This design was run with modified .lib files in place of the original ASAP7 PDK's. Gate delays, capacitances and power were changed (see the excerpt below), so these are not the results of the original ASAP7. The PDK's .lef, .gds and wire RC files are unchanged.

### src/rtl/bcd_seg_display.sv
// Two-digit BCD result display: captures a BCD byte and time-multiplexes
// it onto a common-anode 7-segment pair. Option: LEADING_ZERO_BLANK_EN.
module bcd_seg_display #(
   parameter int REFRESH_DIV = 100000
) (
   input  logic       clk,
   input  logic       rst,
   input  logic [7:0] result_in,
   input  logic       load,
   output logic [7:0] an,
   output logic [6:0] seg,
   output logic       dp
);

   localparam int CW = $clog2(REFRESH_DIV);
   localparam logic [CW-1:0] CNT_MAX = CW'(REFRESH_DIV - 1);

   logic [CW-1:0] cnt_q;
   logic          dig_q;
   logic [7:0]    hold_q;
   logic          valid_q;
   logic [3:0]    nib;
   logic [7:0]    an_d;
   logic [6:0]    seg_d;

   function automatic logic [6:0] decode(input logic [3:0] n);
      logic [6:0] s;
      case (n)
         4'd0:    s = 7'b1000000;
         4'd1:    s = 7'b1111001;
         4'd2:    s = 7'b0100100;
         4'd3:    s = 7'b0110000;
         4'd4:    s = 7'b0011001;
         4'd5:    s = 7'b0010010;
         4'd6:    s = 7'b0000010;
         4'd7:    s = 7'b1111000;
         4'd8:    s = 7'b0000000;
         4'd9:    s = 7'b0010000;
         default: s = 7'b0111111;
      endcase
      return s;
   endfunction

   always_comb begin
      nib   = dig_q ? hold_q[7:4] : hold_q[3:0];
      an_d  = dig_q ? 8'hFD : 8'hFE;
      seg_d = decode(nib);
`ifdef LEADING_ZERO_BLANK_EN
      if (dig_q && hold_q[7:4] == 4'h0) begin
         an_d  = 8'hFF;
         seg_d = 7'h7F;
      end
`endif
      if (!valid_q) begin
         an_d  = 8'hFF;
         seg_d = 7'h7F;
      end
   end

   // Outputs are registered from the current scan state: one-cycle latency.
   always_ff @(posedge clk) begin
      if (rst) begin
         cnt_q   <= '0;
         dig_q   <= 1'b0;
         hold_q  <= 8'h00;
         valid_q <= 1'b0;
         an      <= 8'hFF;
         seg     <= 7'h7F;
         dp      <= 1'b1;
      end else begin
         if (cnt_q == CNT_MAX) begin
            cnt_q <= '0;
            dig_q <= ~dig_q;
         end else begin
            cnt_q <= cnt_q + 1'b1;
         end
         if (load) begin
            hold_q  <= result_in;
            valid_q <= 1'b1;
         end
         an  <= an_d;
         seg <= seg_d;
         dp  <= 1'b1;
      end
   end

endmodule

### config.mk
export PLATFORM = asap7
export DESIGN_NAME = bcd_seg_display
export DESIGN_NICKNAME = d
export VERILOG_FILES = /design/src/rtl/bcd_seg_display.sv
export SDC_FILE = /design/constraint.sdc
export NUM_CORES = 1
export LEC_CHECK = 0
export ABC_AREA = 1
export ABC_CLOCK_PERIOD_IN_PS = 270
export BUFFER_PORTS_ARGS = -buffer_cell BUFx2_ASAP7_75t_R
export CAP_MARGIN = 15
export CORE_MARGIN = 1
export CORE_UTILIZATION = 55
export CORNER = TC
export CTS_CLUSTER_DIAMETER = 25
export DETAILED_ROUTE_END_ITERATION = 8
export PLACE_DENSITY = 0.78
export SLEW_MARGIN = 0
export SYNTH_ARGS = -nofsm -noshare
export SYNTH_HDL_FRONTEND = slang
export SYNTH_SLANG_ARGS = --single-unit
export TC_NLDM_LIB_FILES = /design/modified/asap7sc7p5t_AO_RVT_TT_nldm_211120.lib /design/modified/asap7sc7p5t_INVBUF_RVT_TT_nldm_220122.lib /design/modified/asap7sc7p5t_OA_RVT_TT_nldm_211120.lib /design/modified/asap7sc7p5t_SIMPLE_RVT_TT_nldm_211120.lib /design/modified/asap7sc7p5t_SEQ_RVT_TT_nldm_220123.lib
export TNS_END_PERCENT = 1
### constraint.sdc
# times in ps, capacitances in fF
create_clock -name clk -period 270 [get_ports clk]
set_input_delay 13.5 -clock clk [delete_from_list [all_inputs] [get_ports clk]]
set_output_delay 13.5 -clock clk [all_outputs]
set_load 3 [all_outputs]
### asap7_excerpts/config.mk
# Excerpt of asap7/config.mk
# The design's config.mk overrides what is set with ?=.
export DONT_USE_CELLS          = *x1p*_ASAP7* *xp*_ASAP7*
export DONT_USE_CELLS          += SDF* ICG*
export IO_PLACER_H             ?= M4
export IO_PLACER_V             ?= M5
export MIN_ROUTING_LAYER       ?= M2
export MIN_CLK_ROUTING_LAYER   ?= M4
export MAX_ROUTING_LAYER       ?= M7
### asap7_excerpts/tech.lef
# Excerpt of asap7/lef/asap7_tech_1x_201209.lef
LAYER M1
  TYPE ROUTING ;
  DIRECTION VERTICAL ;
  PITCH 0.036 ;
  WIDTH 0.018 ;
END M1
LAYER M2
  TYPE ROUTING ;
  DIRECTION HORIZONTAL ;
  WIDTH 0.018 ;
  PITCH 0.045 0.036 ;
END M2
LAYER M3
  TYPE ROUTING ;
  DIRECTION VERTICAL ;
  PITCH 0.036 ;
  WIDTH 0.018 ;
END M3
LAYER M4
  TYPE ROUTING ;
  DIRECTION HORIZONTAL ;
  PITCH 0.048 ;
  WIDTH 0.024 ;
END M4
LAYER M5
  TYPE ROUTING ;
  DIRECTION VERTICAL ;
  PITCH 0.048 ;
  WIDTH 0.024 ;
END M5
LAYER M6
  TYPE ROUTING ;
  DIRECTION HORIZONTAL ;
  PITCH 0.064 ;
  WIDTH 0.032 ;
END M6
LAYER M7
  TYPE ROUTING ;
  DIRECTION VERTICAL ;
  PITCH 0.064 ;
  WIDTH 0.032 ;
  TYPE ROUTING ;
  DIRECTION VERTICAL ;
END M7
# Excerpt of asap7/lef/asap7sc7p5t_28_R_1x_220121a.lef
SITE asap7sc7p5t
  CLASS CORE ;
  SIZE 0.054 BY 0.270 ;
END asap7sc7p5t
### asap7_excerpts/setRC.tcl
# Excerpt of asap7/setRC.tcl
# Resistance in kohm and capacitance in fF, per um of wire. Final timing uses extracted values instead.
set_layer_rc -layer M2 -resistance 4.62311E-02 -capacitance 1.84542E-01
set_layer_rc -layer M3 -resistance 3.63251E-02 -capacitance 1.53955E-01
set_layer_rc -layer M4 -resistance 2.03083E-02 -capacitance 1.89434E-01
set_layer_rc -layer M5 -resistance 1.93005E-02 -capacitance 1.71593E-01
set_layer_rc -layer M6 -resistance 1.18619E-02 -capacitance 1.76146E-01
set_layer_rc -layer M7 -resistance 1.25311E-02 -capacitance 1.47030E-01
set_wire_rc -signal -resistance 3.23151E-02 -capacitance 1.73323E-01
set_wire_rc -clock -resistance 5.13971E-02 -capacitance 1.44549E-01
### asap7_excerpts/modified/cells.lib
/* modified .lib: these are not the original PDK's values */
/* Excerpt of the modified library that the flow read. It holds, for a selection of cell families,
   the type with the most instances after synthesis of run 1. It also covers part of the worst setup
   path after layout of run 1. Some of that path's arcs have their delay table, with only the index
   points near the path's slews and loads. Where several tables fit an arc's edges, the slowest sets
   its delay; tables that set no delay on this path are left out. The other tables are samples, cut
   to their first index points. All files have the units and conditions of the first. Other cells,
   attributes and tables are omitted. */
/* /design/modified/asap7sc7p5t_AO_RVT_TT_nldm_211120.lib (modified) */
library (asap7sc7p5t_AO_RVT_TT_nldm_211120) {
  delay_model : table_lookup;
  capacitive_load_unit (1,ff);
  leakage_power_unit : "1pW";
  time_unit : "1ps";
  voltage_unit : "1V";
  nom_voltage : 0.7;
  lu_table_template (delay_template_7x7_x1) {
    variable_1 : input_net_transition;
    variable_2 : total_output_net_capacitance;
  }
  cell (AOI21x1_ASAP7_75t_R) {
    area : 0.11664;
    leakage_power () {
      value : 187.899;
    }
    pin (Y) {
      direction : output;
      function : "(!A1 * !B) + (!A2 * !B)";
      timing () {
        related_pin : "A1";
        timing_sense : negative_unate;
        timing_type : combinational;
        cell_rise (delay_template_7x7_x1) {
          index_1 ("5, 10, 20");
          index_2 ("0.36, 0.72, 1.44");
          values ( \
            "9.37535, 11.1287, 14.4976", \
            "10.8064, 12.5431, 15.9322", \
            "12.9416, 15.0323, 18.7985" \
          );
        }
      }
    }
    pin (A1) {
      direction : input;
      capacitance : 1.26827;
    }
    pin (A2) {
      direction : input;
      capacitance : 1.09815;
    }
    pin (B) {
      direction : input;
      capacitance : 1.29318;
    }
  }
}
/* /design/modified/asap7sc7p5t_INVBUF_RVT_TT_nldm_220122.lib (modified) */
library (asap7sc7p5t_INVBUF_RVT_TT_nldm_211120) {
  lu_table_template (delay_template_7x7_x1) {
    variable_1 : input_net_transition;
    variable_2 : total_output_net_capacitance;
  }
  cell (BUFx2_ASAP7_75t_R) {
    area : 0.0729;
    leakage_power () {
      value : 208.732;
    }
    pin (Y) {
      direction : output;
      function : "A";
      timing () {
        related_pin : "A";
        timing_sense : positive_unate;
        timing_type : combinational;
        cell_rise (delay_template_7x7_x1) {
          index_1 ("5, 10, 20");
          index_2 ("1.44, 2.88");
          values ( \
            "19.3672, 23.159", \
            "21.4002, 25.1123", \
            "25.0947, 28.8319" \
          );
        }
      }
    }
    pin (A) {
      direction : input;
      capacitance : 0.774705;
    }
  }
  cell (INVx1_ASAP7_75t_R) {
    area : 0.04374;
    leakage_power () {
      value : 60.879;
    }
    pin (Y) {
      direction : output;
      function : "!A";
      timing () {
        related_pin : "A";
        timing_sense : negative_unate;
        timing_type : combinational;
        cell_rise (delay_template_7x7_x1) {
          index_1 ("5, 10, 20");
          index_2 ("0.72, 1.44, 2.88");
          values ( \
            "5.31851, 7.57776, 11.9931", \
            "6.69851, 8.94424, 13.3309", \
            "8.92676, 11.7568, 16.2967" \
          );
        }
      }
    }
    pin (A) {
      direction : input;
      capacitance : 0.874098;
    }
  }
}
/* /design/modified/asap7sc7p5t_OA_RVT_TT_nldm_211120.lib (modified) */
library (asap7sc7p5t_OA_RVT_TT_nldm_211120) {
  lu_table_template (delay_template_7x7_x1) {
    variable_1 : input_net_transition;
    variable_2 : total_output_net_capacitance;
  }
  cell (OA21x2_ASAP7_75t_R) {
    area : 0.10206;
    leakage_power () {
      value : 204.495;
    }
    pin (Y) {
      direction : output;
      function : "(A1 * B) + (A2 * B)";
      timing () {
        related_pin : "A1";
        timing_sense : positive_unate;
        timing_type : combinational;
        cell_rise (delay_template_7x7_x1) {
          index_1 ("5, 10");
          index_2 ("1.44, 2.88, 5.76");
          values ( \
            "15.1451, 17.7931, 22.3892", \
            "16.2372, 18.8834, 23.4737" \
          );
        }
      }
    }
    pin (A1) {
      direction : input;
      capacitance : 0.804292;
    }
    pin (A2) {
      direction : input;
      capacitance : 0.848092;
    }
    pin (B) {
      direction : input;
      capacitance : 0.830348;
    }
  }
}
/* /design/modified/asap7sc7p5t_SIMPLE_RVT_TT_nldm_211120.lib (modified) */
library (asap7sc7p5t_SIMPLE_RVT_TT_nldm_211120) {
  lu_table_template (delay_template_7x7_x1) {
    variable_1 : input_net_transition;
    variable_2 : total_output_net_capacitance;
  }
  power_lut_template (power_template_7x7_x1) {
    variable_1 : input_transition_time;
    variable_2 : total_output_net_capacitance;
  }
  cell (AND2x2_ASAP7_75t_R) {
    area : 0.08748;
    leakage_power () {
      value : 196.22;
    }
    pin (Y) {
      direction : output;
      function : "(A * B)";
      timing () {
        related_pin : "A";
        timing_sense : positive_unate;
        timing_type : combinational;
        cell_rise (delay_template_7x7_x1) {
          index_1 ("5, 10");
          index_2 ("1.44, 2.88");
          values ( \
            "22.1724, 26.261", \
            "23.5545, 27.6308" \
          );
        }
      }
    }
    pin (A) {
      direction : input;
      capacitance : 0.63799;
    }
    pin (B) {
      direction : input;
      capacitance : 0.694745;
    }
  }
  cell (NAND2x1_ASAP7_75t_R) {
    area : 0.08748;
    leakage_power () {
      value : 100.359;
    }
    pin (Y) {
      direction : output;
      function : "(!A) + (!B)";
      internal_power () {
        related_pin : "B";
        rise_power (power_template_7x7_x1) {
          index_1 ("5, 10, 20");
          index_2 ("0.72, 1.44, 2.88");
          values ( \
            "0.193895, 0.201608, 0.207855", \
            "0.186267, 0.19231, 0.1993", \
            "0.178721, 0.183319, 0.190284" \
          );
        }
      }
    }
    pin (A) {
      direction : input;
      capacitance : 1.00008;
    }
    pin (B) {
      direction : input;
      capacitance : 1.00023;
    }
  }
  cell (NAND2x2_ASAP7_75t_R) {
    area : 0.1458;
    pin (Y) {
      direction : output;
      function : "(!A) + (!B)";
      timing () {
        related_pin : "A";
        timing_sense : negative_unate;
        timing_type : combinational;
        cell_rise (delay_template_7x7_x1) {
          index_1 ("10, 20");
          index_2 ("2.88, 5.76, 11.52");
          values ( \
            "14.6963, 20.4722, 31.7262", \
            "18.3162, 24.0452, 35.3265" \
          );
        }
      }
      timing () {
        related_pin : "B";
        timing_sense : negative_unate;
        timing_type : combinational;
        cell_rise (delay_template_7x7_x1) {
          index_1 ("20, 40");
          index_2 ("2.88, 5.76, 11.52");
          values ( \
            "16.5809, 22.3454, 33.6611", \
            "22.1935, 29.4805, 41.1716" \
          );
        }
      }
    }
    pin (A) {
      direction : input;
      capacitance : 1.94127;
    }
    pin (B) {
      direction : input;
      capacitance : 2.05992;
    }
  }
  cell (NOR2x1_ASAP7_75t_R) {
    area : 0.08748;
    leakage_power () {
      value : 139.507;
    }
    pin (Y) {
      direction : output;
      function : "(!A * !B)";
      timing () {
        related_pin : "A";
        timing_sense : negative_unate;
        timing_type : combinational;
        cell_fall (delay_template_7x7_x1) {
          index_1 ("40, 80");
          index_2 ("2.88, 5.76");
          values ( \
            "22.7327, 30.6055", \
            "30.6167, 41.1747" \
          );
        }
      }
      timing () {
        related_pin : "B";
        timing_sense : negative_unate;
        timing_type : combinational;
        cell_rise (delay_template_7x7_x1) {
          index_1 ("10, 20");
          index_2 ("0.72, 1.44");
          values ( \
            "7.86789, 10.3108", \
            "9.9451, 12.8184" \
          );
        }
      }
      internal_power () {
        related_pin : "B";
        rise_power (power_template_7x7_x1) {
          index_1 ("5, 10, 20");
          index_2 ("0.72, 1.44, 2.88");
          values ( \
            "0.19615, 0.199994, 0.202756", \
            "0.189931, 0.195846, 0.197487", \
            "0.185661, 0.188813, 0.192315" \
          );
        }
      }
    }
    pin (A) {
      direction : input;
      capacitance : 1.20163;
    }
    pin (B) {
      direction : input;
      capacitance : 1.22062;
    }
  }
  cell (OR3x1_ASAP7_75t_R) {
    area : 0.08748;
    leakage_power () {
      value : 156.083;
    }
    pin (Y) {
      direction : output;
      function : "(A) + (B) + (C)";
      timing () {
        related_pin : "A";
        timing_sense : positive_unate;
        timing_type : combinational;
        cell_rise (delay_template_7x7_x1) {
          index_1 ("5, 10");
          index_2 ("0.72, 1.44");
          values ( \
            "15.0343, 18.4924", \
            "16.9279, 20.3794" \
          );
        }
      }
    }
    pin (A) {
      direction : input;
      capacitance : 0.627;
    }
    pin (B) {
      direction : input;
      capacitance : 0.586246;
    }
    pin (C) {
      direction : input;
      capacitance : 0.586549;
    }
  }
  cell (TIEHIx1_ASAP7_75t_R) {
    area : 0.04374;
    leakage_power () {
      value : 1.0785;
    }
    pin (H) {
      direction : output;
      function : "1";
    }
  }
  cell (XNOR2x2_ASAP7_75t_R) {
    area : 0.16038;
    leakage_power () {
      value : 425.767;
    }
    pin (Y) {
      direction : output;
      function : "(A * B) + (!A * !B)";
      timing () {
        related_pin : "B";
        timing_sense : negative_unate;
        timing_type : combinational;
        when : "!A";
        cell_fall (delay_template_7x7_x1) {
          index_1 ("40, 80, 160");
          index_2 ("1.44, 2.88");
          values ( \
            "38.3672, 41.6796", \
            "43.4899, 46.7784", \
            "50.688, 53.9888" \
          );
        }
      }
    }
    pin (A) {
      direction : input;
      capacitance : 1.2839;
    }
    pin (B) {
      direction : input;
      capacitance : 1.24126;
    }
  }
}
/* /design/modified/asap7sc7p5t_SEQ_RVT_TT_nldm_220123.lib (modified) */
library (asap7sc7p5t_SEQ_RVT_TT_nldm_220123) {
  lu_table_template (delay_template_7x7) {
    variable_1 : input_net_transition;
    variable_2 : total_output_net_capacitance;
  }
  power_lut_template (passive_power_template_7x1) {
    variable_1 : input_transition_time;
  }
  cell (DFFHQNx1_ASAP7_75t_R) {
    area : 0.2916;
    leakage_power () {
      value : 310.145;
    }
    pin (QN) {
      direction : output;
      function : "IQN";
      timing () {
        related_pin : "CLK";
        timing_sense : non_unate;
        timing_type : rising_edge;
        cell_rise (delay_template_7x7) {
          index_1 ("20, 40, 80, 160");
          index_2 ("1.44, 2.88, 5.76");
          values ( \
            "57.3169, 65.3335, 78.7734", \
            "62.7739, 70.7963, 84.2319", \
            "70.2762, 78.3035, 91.7436", \
            "80.4976, 88.527, 101.974" \
          );
        }
      }
    }
    pin (CLK) {
      direction : input;
      capacitance : 0.678872;
      internal_power () {
        when : "(!D * !QN)";
        fall_power (passive_power_template_7x1) {
          index_1 ("5, 10");
          values ( \
            "0.390209, 0.387875" \
          );
        }
      }
    }
    pin (D) {
      direction : input;
      capacitance : 0.799115;
    }
    ff (IQN,IQNN) {
      clocked_on : "CLK";
      next_state : "!D";
    }
  }
}
The following results are with the modified .lib, not the original.
The excerpt's cells in the synthesized netlist of run 1
Instances and area
  INVx1: number 37, total area 1.618 um^2
  DFFHQNx1: number 36, total area 10.498 um^2
  NOR2x1: number 34, total area 2.974 um^2
  NAND2x1: number 26, total area 2.274 um^2
  OA21x2: number 17, total area 1.735 um^2
  BUFx2: number 9, total area 0.656 um^2
  AOI21x1: number 4, total area 0.467 um^2
  AND2x2: number 4, total area 0.350 um^2
  XNOR2x2: number 3, total area 0.481 um^2
  NAND2x2: number 2, total area 0.292 um^2
  OR3x1: number 2, total area 0.175 um^2
  TIEHIx1: number 1, total area 0.044 um^2
  types not in the excerpt (10): number 38, total area 4.899 um^2
  total: number 213, total area 26.463 um^2

Cell delays on the worst setup path of the routed design of run 1
Loads are pin plus wire capacitance. Wire resistance can move a delay away from a plain table lookup.
Start of the path
  kind: register -> register
  clock arrival at the launching flip-flop: 67.9 ps
Arcs
  DFFHQNx1: timing arc CLK -> QN, edge in and out rise -> rise, input wire delay 0.0 ps, slew at the input 50.8 ps, load 4.18 fF, cell delay 78.8 ps, output arrival 146.7 ps
  NOR2x2: timing arc B -> Y, edge in and out rise -> fall, input wire delay 0.3 ps, slew at the input 49.9 ps, load 2.88 fF, cell delay 17.2 ps, output arrival 164.1 ps
  NAND2x2: timing arc A -> Y, edge in and out fall -> rise, input wire delay 0.2 ps, slew at the input 18.0 ps, load 8.04 fF, cell delay 27.0 ps, output arrival 191.3 ps
  NOR2x1: timing arc A -> Y, edge in and out rise -> fall, input wire delay 2.2 ps, slew at the input 43.9 ps, load 4.47 fF, cell delay 27.8 ps, output arrival 221.2 ps
  NAND2x2: timing arc B -> Y, edge in and out fall -> rise, input wire delay 0.5 ps, slew at the input 34.1 ps, load 10.15 fF, cell delay 35.1 ps, output arrival 256.8 ps
  XNOR2x2: timing arc B -> Y, edge in and out rise -> fall, input wire delay 1.4 ps, slew at the input 53.6 ps, load 1.30 fF, cell delay 39.8 ps, output arrival 297.9 ps
  NOR2x1: timing arc B -> Y, edge in and out fall -> rise, input wire delay 0.1 ps, slew at the input 10.7 ps, load 0.91 fF, cell delay 8.6 ps, output arrival 306.7 ps
At the end point
  arrival time: 306.7 ps
  data required time: 325.1 ps
  slack: 18.3 ps

The following results are with the modified .lib, not the original.
==> Implementation_results.wiki, run 1 <==
{| class="wikitable"
! Metric !! Value
|-
| Run status || finished, final reports clean
|-
| Crit end category || register
|-
| Buffer type at the clock tree root || BUFx2_ASAP7_75t_R
|-
| Area share of the largest cell type after synthesis || 0.397
|-
| CTS sink cnt || 36
|-
| Via density per instance || 5.30
|-
| Pin count of the biggest net entering global routing || 14
|-
| Number of I/O port buffers || 19
|-
| Post-route design area || 32.4 um2
|-
| Main combinational cell family by area after synthesis || simple AND/OR/NAND/NOR gates
|-
| Count of different cell masters after synthesis || 22
|-
| Place WS || 11.8 ps
|-
| Critical path, cell by cell || NOR2x2 -> NAND2x2 -> NOR2x1 -> NAND2x2 -> XNOR2x2 -> NOR2x1
|-
| Estimated wirelength of the detail-placed design || 270 um
|-
| Number of antenna diodes || 0
|-
| VDD IR-drop max || 2630 uV
|-
| Clock tree from TritonCTS || built
|-
| Final weighted congestion of routability-driven global placement || 0.481
|-
| Req. time, crit path || 325 ps
|-
| Initial cell density of the core || 0.572
|-
| Minimum clock period || 252 ps
|-
| Clock edge transition at the registers on the reported setup and hold paths || 51 ps
|-
| Mean instance size in the synthesized netlist || 0.124 um2
|-
| Critical path's slowest cell || DFFHQNx1_ASAP7_75t_R
|-
| Hold Vio Cnt, Final || 0
|-
| Setup tns final || 0 ps
|-
| Number of nets at the end of the flow || 282
|-
| Post-synthesis compound-gate area fraction || 0.157
|-
| Post-placement cell area || 29.2 um2
|-
| Number of optimization iterations in the first detailed-route pass || 2
|-
| Count of vias placed by the detailed router || 1706
|-
| Chip height || 8.94 um
|-
| Largest incremental delay on the critical path || 79 ps
|-
| Hold Startpoint || result_in[0]
|-
| Cells on worst reg2reg path || 6
|-
| Number of max-cap violations || 0
|-
| R2R Setup Slk || 18 ps
|-
| Synth top area cells || DFFHQNx1_ASAP7_75t_R, NOR2x1_ASAP7_75t_R, NAND2x1_ASAP7_75t_R, OA21x2_ASAP7_75t_R, INVx1_ASAP7_75t_R
|-
| Number of placed I/O pins || 27
|-
| Buffer depth of the longest clock path || 2
|-
| Clock Skew || 7.69 ps
|-
| CTS buffer count || 5
|-
| Critical setup path kind || register to register
|-
| Cell row count || 25
|-
| Total wire length after detailed routing || 383 um
|-
| Crit-path max FO || 8
|-
| Cell area after technology mapping || 26.5 um2
|-
| Worst Max-Slew Pin Slew || 84.4 ps
|-
| Power density cells || 8380 mW/mm2
|-
| Number of setup violations in the final report || 0
|-
| Flops & latches, synth || 36
|-
| Width of the die || 8.94 um
|-
| RSZ-0062 raised after global routing || false
|-
| Proportion of layout cells with a drive suffix above 1 || 0.364
|-
| Crit. Startpoint || cnt_q[0]
|-
| Cell taking the most area after synthesis || DFFHQNx1_ASAP7_75t_R
|-
| Number of global-route vias before repair || 1677
|-
| Die ar. || 79.9 um2
|-
| DR DRC count || 0
|-
| 1st-iter DRT viols || 14
|-
| Hold Path Stages || 4
|-
| Synthesized-area fraction occupied by and/or/nand/nor cells || 0.315
|-
| Kind of launch point of the worst setup path || register
|-
| Skew-Pair Late Insertion Delay || 69 ps
|-
| Total grt overflow || 0
|-
| Adder and majority cell fraction of the synthesized area || 0
|-
| Final routed wire length divided by cell count || 1.19 um
|-
| Area share of xor/xnor cells in the synthesized design || 0.0303
|-
| Signal arrival time at the worst endpoint || 307 ps
|-
| Timing endpoint of the critical path || cnt_q[12]
|-
| Worst slew margin relative to its limit || 0.736
|-
| Least setup slack across all paths after layout || 18.3 ps
|-
| Layout area overhead || 22.5%
|-
| Worst R2R Start || cnt_q[0]
|-
| Wire length of the first global-routing pass || 665 um
|-
| Synthesized instance count || 213
|-
| Worst R2R End || cnt_q[12]
|-
| Pins over their slew limit || 0
|-
| Number of nets still failing antenna checks after routing || 0
|-
| Area of the core || 46.3 um2
|-
| Most common cell after layout, fill and taps aside || BUFx2_ASAP7_75t_R
|-
| H-tree depth || 2
|-
| Final core occ || 0.700
|-
| Fmax || 3970 MHz
|-
| Static Leak || 37.3 nW
|-
| Share of the clock period used by the worst path after layout || 0.932
|-
| Most frequent cells in the layout || BUFx2_ASAP7_75t_R, INVx1_ASAP7_75t_R, DFFHQNx1_ASAP7_75t_R
|-
| Type of the worst min-delay path || input port to register
|-
| Sequential share of the synthesized area || 0.397
|-
| Synthesis Warnings || 1
|-
| All-layer global routing usage || 0.0647
|}
cell families (layout without fill, tap and decap cells):
kind of cell,after synthesis,in the layout
XOR/XNOR,5,5
AND/OR/NAND/NOR,84,84
buffers and inverters,49,102
AO/OA/AOI/OAI,38,38
other,1,7
flip-flops,36,36
sequential cells by signal, summed over array words and instances (netlist names):
register  cells
valid_q       1
an            2
seg           7
dig_q         1
hold_q        8
cnt_q        17
worst max-delay path: cells and delay by family (launching register included):
family | cells | cell delay, ps
xor gates and xnor gates | 1 | 40
DFF | 1 | 79
and+or+nand+nor | 5 | 116
cell usage after synthesis:
master,n
AO21x1_ASAP7_75t_R,1
NOR2x2_ASAP7_75t_R,1
OA211x2_ASAP7_75t_R,4
OAI21x1_ASAP7_75t_R,12
INVx3_ASAP7_75t_R,1
AOI21x1_ASAP7_75t_R,4
NAND2x2_ASAP7_75t_R,2
OA21x2_ASAP7_75t_R,17
XNOR2x2_ASAP7_75t_R,3
NOR2x1_ASAP7_75t_R,34
INVx1_ASAP7_75t_R,37
NAND2x1_ASAP7_75t_R,26
NAND3x1_ASAP7_75t_R,3
DFFHQNx1_ASAP7_75t_R,36
AND2x2_ASAP7_75t_R,4
BUFx6f_ASAP7_75t_R,2
TIEHIx1_ASAP7_75t_R,1
XOR2x2_ASAP7_75t_R,2
NOR3x1_ASAP7_75t_R,8
AND3x1_ASAP7_75t_R,4
BUFx2_ASAP7_75t_R,9
OR3x1_ASAP7_75t_R,2
layout make-up:
class	instances	area (um2)
fillers	254	13.9
multi-input cells	127	13.3
flip-flops and latches	36	10.5
repair buffers	56	4.30
inverters	38	1.69
well taps	50	1.46
clock buffers	8	0.875
tie cells	7	0.306
how the worst min path moves through the flow:
stage | endpoint | slack, ps
CTS | hold_q[7] | 0.5
global placement | hold_q[2] | 37
detailed placement | hold_q[2] | 37
global route | hold_q[0] | 0.005
finish | hold_q[0] | 1
floorplan | hold_q[1] | 19
power by group:
part           internal [mW]  leakage [nW]  switching (mW)
registers              0.111          10.8         0.00389
logic                 0.0188          24.9          0.0306
clock network         0.0373          1.62          0.0703
total                  0.167          37.3           0.105
layer usage:
metal,GRT usage,wire (um),vias to the layer above
M7,0,0,-
M6,0,0,0
M5,0.0242,12,0
M4,0.0252,28,16
M3,0.127,181,62
M2,0.139,160,872
M1,-,-,756
repair_timing:
item / in CTS / in global routing
setup buffers: 0 / 4
hold buffers: 24 / 2
gates resized for setup: 0 / 1
endpoints found under the setup margin: 0 / 4
endpoints found under the hold margin: 30 / 3
per-stage QoR:
| step | hold slack, ps | cells | total power [mW] |
|---|---|---|---|
| 4_1_cts | 0.527 | 316 | 0.271 |
| 6_report | 1.28 | 322 | 0.272 |
| 5_1_grt | 0.00540 | 322 | 0.281 |
| 3_3_place_gp | 36.9 | 284 | 0.162 |
| 3_5_place_dp | 37.3 | 284 | 0.162 |
| 2_1_floorplan | 18.6 | 219 | 0.156 |
Note: power is estimated with default switching activity, not from simulation.
==> run 2, diff against run 1 <==
--- a/config.mk
+++ b/config.mk
@@ -6,15 +6,15 @@
 export NUM_CORES = 1
 export LEC_CHECK = 0
 export ABC_AREA = 1
-export ABC_CLOCK_PERIOD_IN_PS = 270
+export ABC_CLOCK_PERIOD_IN_PS = 210
 export BUFFER_PORTS_ARGS = -buffer_cell BUFx2_ASAP7_75t_R
 export CAP_MARGIN = 15
 export CORE_MARGIN = 1
-export CORE_UTILIZATION = 55
+export CORE_UTILIZATION = 52
 export CORNER = TC
 export CTS_CLUSTER_DIAMETER = 25
 export DETAILED_ROUTE_END_ITERATION = 8
-export PLACE_DENSITY = 0.78
+export PLACE_DENSITY = 0.77
 export SLEW_MARGIN = 0
 export SYNTH_ARGS = -nofsm -noshare
 export SYNTH_HDL_FRONTEND = slang
==> constraint.sdc (replaced) <==
# times in ps, capacitances in fF
create_clock -name clk -period 210 [get_ports clk]
set_input_delay 10.5 -clock clk [delete_from_list [all_inputs] [get_ports clk]]
set_output_delay 10.5 -clock clk [all_outputs]
set_load 3 [all_outputs]
The following results are with the modified .lib, not the original.
==> run 2 against run 1 <==
  * The flow now finishes with violations (setup timing)
  * Flip-flop and latch count stayed put
  * Cell count is 9.9% higher
  * Setup slack worse by 46 ps
==> Implementation_results.wiki, run 2 (synthesized netlist as in run 1, its figures left out) <==
{| class="wikitable"
! Metric !! Value
|-
| Run status || finished with violations
|-
| Violations in the final reports || setup timing
|-
| Estimated wirelength of the detail-placed design || 288 um
|-
| Clock Skew || 7.74 ps
|-
| Minimum clock period || 238 ps
|-
| Signal arrival time at the worst endpoint || 291 ps
|-
| Via density per instance || 5.12
|-
| DR WL M3 || 184 um
|-
| Layout area overhead || 33.0%
|-
| Worst slew margin relative to its limit || 0.745
|-
| All-layer global routing usage || 0.0614
|-
| Number of antenna diodes || 0
|-
| Crit-path max FO || 8
|-
| Wire length of the first global-routing pass || 682 um
|-
| Number of optimization iterations in the first detailed-route pass || 2
|-
| Type of the worst min-delay path || input port to register
|-
| Clock edge transition at the registers on the reported setup and hold paths || 52 ps
|-
| Largest register by flop count || cnt_q
|-
| Critical setup path kind || register to register
|-
| Buffer depth of the longest clock path || 2
|-
| Power density cells || 9680 mW/mm2
|-
| Critical path's slowest cell || DFFHQNx2_ASAP7_75t_R
|-
| Share of the clock period used by the worst path after layout || 1.13
|-
| Count of vias placed by the detailed router || 1813
|-
| 1st-iter DRT viols || 7
|-
| Number of global-route vias before repair || 1787
|-
| Length of routed wiring on M2 || 163 um
|-
| Req. time, crit path || 263 ps
|-
| Cell row count || 26
|-
| Final routed wire length divided by cell count || 1.08 um
|-
| Final weighted congestion of routability-driven global placement || 0.492
|-
| Fmax || 4210 MHz
|-
| Chip height || 9.13 um
|-
| Crit end category || register
|-
| Critical path, cell by cell || NOR2x1 -> AOI21x1 -> BUFx3 -> OR3x1 -> NAND2x1
|-
| Hold Vio Cnt, Final || 0
|-
| Worst Max-Slew Pin Slew || 81.5 ps
|-
| Hold Startpoint || result_in[4]
|-
| PnR Total Power || 341 uW
|-
| Most common cell after layout, fill and taps aside || BUFx2_ASAP7_75t_R
|-
| Least setup slack across all paths after layout || -27.5 ps
|-
| Die ar. || 83.4 um2
|-
| CTS buffer count || 5
|-
| Proportion of layout cells with a drive suffix above 1 || 0.450
|-
| Final cell count without fillers || 354
|-
| Worst R2R Start || dig_q
|-
| Skew-Pair Late Insertion Delay || 69 ps
|-
| Number of setup violations in the final report || 23
|-
| Initial cell density of the core || 0.533
|-
| Number of flip-flops in the largest register || 17
|-
| H-tree depth || 2
|-
| Area of the core || 49.7 um2
|-
| Pins over their slew limit || 0
|-
| Registers with the most flip-flops || cnt_q x17, hold_q x8, seg x7
|-
| Total instance count after detailed placement || 315
|-
| VDD IR-drop max || 2640 uV
|-
| Kind of launch point of the worst setup path || register
|-
| Number of placed I/O pins || 27
|-
| Most frequent cells in the layout || BUFx2_ASAP7_75t_R, BUFx3_ASAP7_75t_R, INVx1_ASAP7_75t_R, DFFHQNx1_ASAP7_75t_R, NOR2x1_ASAP7_75t_R
|-
| Width of the die || 9.13 um
|-
| Largest incremental delay on the critical path || 96 ps
|-
| Total grt overflow || 0
|-
| RSZ-0062 raised after global routing || true
|-
| Pin count of the biggest net entering global routing || 14
|-
| Setup tns final || -395 ps
|-
| Buffer type at the clock tree root || BUFx2_ASAP7_75t_R
|-
| CTS sink cnt || 36
|-
| Crit. Startpoint || dig_q
|-
| Number of nets still failing antenna checks after routing || 0
|-
| DR DRC count || 0
|-
| Number of I/O port buffers || 19
|-
| Static Leak || 46.0 nW
|-
| Clock tree from TritonCTS || built
|-
| Total wire length after detailed routing || 384 um
|-
| Number of max-cap violations || 0
|-
| Number of nets at the end of the flow || 312
|-
| Detail Route M4 WL || 20 um
|}
-- run 2: changes by cell type in the layout (fill, tap and decap cells not counted), sizes merged --
| cell | delta |
|---|---|
| INV | +1 |
| BUF | +29 |
-- run 2: worst max-delay path, delay by kind of cell, from the launching register on --
family | cells | cell delay (ps)
and+or+nand+nor | 3 | 68
DFF | 1 | 96
buffers and inverters | 1 | 37
AOI/OAI and AO/OA | 1 | 21
-- run 2: through the flow --
stage	util	hold slack (ps)	setup WS [ps]	area (um2)
floorplan	-	15.6	-26.7	26.8
global placement	0.644	33.9	-37.0	32.0
detailed placement	0.644	34.2	-38.5	32.0
CTS	0.705	9.33	-27.3	35.0
global route	0.709	9.12	-31.3	35.2
finish	0.709	11.4	-27.5	35.2
-- run 2: worst paths after layout --
check | end | slack [ps] | depth (start not counted)
worst max-delay path | seg[2] | -28 | 5
worst max register to register | seg[2] | -28 | 5
worst min register to register | seg[0] | 64 | 2
worst min-delay path | hold_q[4] | 11 | 5
-- run 2: area by class of cell --
| cell class | count | area [um2] |
|---|---|---|
| clock inverter | 1 | 0.0729 |
| timing repair buffer | 86 | 6.94 |
| tap | 52 | 1.52 |
| fill | 257 | 14.5 |
| clock buffer | 7 | 0.642 |
| multi-input combinational | 127 | 13.5 |
| inverter | 38 | 1.74 |
| sequential | 36 | 10.5 |
| tie | 7 | 0.306 |
-- run 2: where the power goes --
group	internal [mW]	total, mW	switching (mW)
sequential	0.143	0.148	0.00511
combinational	0.0262	0.0669	0.0406
clock	0.0355	0.126	0.0904
-- run 2: per-layer routing --
metal,vias up,share of wire,global-route usage
M1,816,-,-
M2,922,0.42,0.127
M3,56,0.48,0.124
M4,19,0.052,0.0182
M5,0,0.042,0.0295
M6,0,0,0
M7,-,0,0
-- run 2: what timing repair did --
| action | CTS | global route |
|---|---|---|
| resized for setup | 3 | 4 |
| endpoints found under the setup margin | 24 | 24 |
| hold endpoints to repair | 33 | 0 |
| hold buffers | 29 | 0 |
| pin swaps | 7 | 4 |
| setup buffers | 1 | 1 |
==> run 3, diff against run 2 <==
--- a/config.mk
+++ b/config.mk
@@ -10,11 +10,11 @@
 export BUFFER_PORTS_ARGS = -buffer_cell BUFx2_ASAP7_75t_R
 export CAP_MARGIN = 15
 export CORE_MARGIN = 1
-export CORE_UTILIZATION = 52
+export CORE_UTILIZATION = 40
 export CORNER = TC
 export CTS_CLUSTER_DIAMETER = 25
 export DETAILED_ROUTE_END_ITERATION = 8
-export PLACE_DENSITY = 0.77
+export MAX_ROUTING_LAYER = M5
 export SLEW_MARGIN = 0
 export SYNTH_ARGS = -nofsm -noshare
 export SYNTH_HDL_FRONTEND = slang
The following results are with the modified .lib, not the original.
==> run 3 against run 2 <==
  * The flow still finishes with violations (setup timing)
  * Wire length decreased by 0.26%
  * Utilization shrank 15 points
  * Global-route usage grew 0.75 points
  * Combinational power is essentially flat
  * Power decreased by 0.16%
  * Final area rose by 0.79%
  * Clock-buffer cell count did not move
  * Sequential share of layout area fell by 0.27 points
  * Setup slack gained 1.2 ps
  * Clock power about the same
  * Critical path type unchanged
  * Largest cell class unchanged
  * Largest power group unchanged
==> Implementation_results.wiki, run 3 (synthesized netlist as in run 1, its figures left out) <==
{| class="wikitable"
! Metric !! Value
|-
| Multi-input logic area || 13.5 um2
|-
| Fmax || 4230 MHz
|-
| Setup tns final || -408 ps
|-
| Minimum clock period || 236 ps
|-
| Critical path's slowest cell || DFFHQNx2_ASAP7_75t_R
|-
| Largest incremental delay on the critical path || 95 ps
|-
| Area of the core || 63.4 um2
|-
| Hold Vio Cnt, Final || 0
|-
| Violations in the final reports || setup timing
|-
| Final core occ || 0.559
|-
| Number of nets at the end of the flow || 312
|-
| DR WL M3 || 167 um
|-
| Number of max-cap violations || 0
|-
| Crit end category || register
|-
| Worst slew margin relative to its limit || 0.737
|-
| Width of the die || 10.1 um
|-
| Pin count of the biggest net entering global routing || 14
|-
| Clock edge transition at the registers on the reported setup and hold paths || 50 ps
|-
| Place WS || -33.5 ps
|-
| Hold Worst Slack || 11.3 ps
|-
| Static Leak || 46.5 nW
|-
| Type of the worst min-delay path || input port to register
|-
| Crit-path leading delay family || flip-flops
|-
| Critical path, cell by cell || NOR2x1 -> AOI21x1 -> BUFx3 -> OR3x1 -> NAND2x1
|-
| Req. time, crit path || 264 ps
|-
| All-layer global routing usage || 0.0689
|-
| Worst Max-Slew Pin Slew || 84.2 ps
|-
| Largest register by flop count || cnt_q
|-
| DR DRC count || 0
|-
| Most common cell after layout, fill and taps aside || BUFx2_ASAP7_75t_R
|-
| Clock tree from TritonCTS || built
|-
| Number of placed I/O pins || 27
|-
| Buffer type at the clock tree root || BUFx2_ASAP7_75t_R
|-
| Clk network pwr share || 0.369
|-
| Total grt overflow || 0
|-
| Detail Route M4 WL || 29 um
|-
| H-tree depth || 2
|-
| Proportion of layout cells with a drive suffix above 1 || 0.447
|-
| Power density cells || 9590 mW/mm2
|-
| Sequential share of power || 0.435
|-
| 1st-iter DRT viols || 5
|-
| Count of vias placed by the detailed router || 1771
|-
| Count of buffering cells on the critical path with inverters included || 1
|-
| VDD IR-drop max || 2530 uV
|-
| CTS sink cnt || 36
|-
| Least setup slack across all paths after layout || -26.3 ps
|-
| Register cell area after layout || 10.5 um2
|-
| Number of optimization iterations in the first detailed-route pass || 4
|-
| Number of flip-flops in the largest register || 17
|-
| Cell row count || 29
|-
| Signal arrival time at the worst endpoint || 291 ps
|-
| Registers with the most flip-flops || cnt_q x17, hold_q x8, seg x7
|-
| Combinational fraction of design power || 0.196
|-
| Via density per instance || 4.92
|-
| Wire length of the first global-routing pass || 687 um
|-
| Crit-path max FO || 8
|-
| Estimated wirelength of the detail-placed design || 296 um
|-
| Skew-Pair Late Insertion Delay || 69 ps
|-
| Final routed wire length divided by cell count || 1.06 um
|-
| Buffer depth of the longest clock path || 2
|-
| Most frequent cells in the layout || BUFx2_ASAP7_75t_R, INVx1_ASAP7_75t_R, DFFHQNx1_ASAP7_75t_R, BUFx3_ASAP7_75t_R, NOR2x1_ASAP7_75t_R
|-
| Kind of launch point of the worst setup path || register
|-
| Switching share of power || 0.399
|-
| Number of nets still failing antenna checks after routing || 0
|-
| Layout area overhead || 34.0%
|-
| Critical setup path kind || register to register
|-
| CTS buffer count || 5
|-
| Chip height || 10.1 um
|-
| Number of fill cells in the layout || 369
|-
| Number of I/O port buffers || 19
|-
| Length of routed wiring on M2 || 172 um
|-
| Number of global-route vias before repair || 1746
|-
| RSZ-0062 raised after global routing || true
|-
| Die ar. || 103 um2
|-
| Final weighted congestion of routability-driven global placement || 0.521
|-
| Initial cell density of the core || 0.417
|-
| Run status || finished with violations
|-
| Number of antenna diodes || 0
|-
| Number of setup violations in the final report || 23
|-
| Clock Skew || 7.15 ps
|-
| Share of the clock period used by the worst path after layout || 1.13
|-
| Pins over their slew limit || 0
|-
| Total wire length after detailed routing || 383 um
|-
| Internal power of the cells || 204 uW
|-
| Switching power total || 136 uW
|}
==> run 3: final timing paths <==
path | start | endpoint | slack (ps) | cells after the start
max | dig_q | seg[2] | -26 | 5
min | result_in[1] | hold_q[1] | 11 | 5
max reg2reg | dig_q | seg[2] | -26 | 5
min reg2reg | valid_q | seg[0] | 65 | 2
==> run 3: final cells by class <==
| cell class | count | share of cell area |
|---|---|---|
| clock buffers | 7 | 0.0181 |
| clock inverters | 1 | 0.00206 |
| inverters | 38 | 0.0489 |
| multi-input cells | 127 | 0.381 |
| flip-flops and latches | 36 | 0.296 |
| well taps | 58 | 0.0477 |
| tie cells | 7 | 0.00863 |
| repair buffers | 86 | 0.197 |
==> run 3: metrics by stage <==
step,area (um2),power [mW],std cells
6_report,35.5,0.340,360
3_5_place_dp,32.3,0.212,322
2_1_floorplan,26.8,0.201,219
3_3_place_gp,32.3,0.212,322
4_1_cts,35.5,0.343,360
5_1_grt,35.5,0.352,360
==> run 3: per-layer routing <==
layer  vias to the layer above  track usage  part of all wire
M4                          13       0.0207             0.076
M5                           0       0.0232             0.037
M2                         891        0.118              0.45
M6                           0            -                 0
M1                         816            -                 -
M3                          51       0.0977              0.44
M7                           -            -                 0
==> run 3: repair_timing <==
item                                    4_1_cts  5_1_grt
endpoints found under the hold margin        33        0
hold buffers                                 29        0
setup buffers                                 1        0
resized for setup                             7        0
pin swaps                                    10        3
endpoints found under the setup margin       23       24
==> run 3: power by group through the flow <==
stage	combinational, mW	sequential, mW	clock [mW]
after floorplan	0.0466	0.154	0
final	0.0666	0.148	0.126
after CTS	0.0666	0.148	0.129
after global routing	0.0702	0.148	0.134
after global placement	0.0575	0.154	0
after detailed placement	0.0576	0.154	0
==> run 3: worst min-delay path: stages <==
cell and delay [ps]:
BUFx2_ASAP7_75t_R 17, BUFx2_ASAP7_75t_R 20, BUFx2_ASAP7_75t_R 20, OA21x2_ASAP7_75t_R 16
BUFx2_ASAP7_75t_R 19
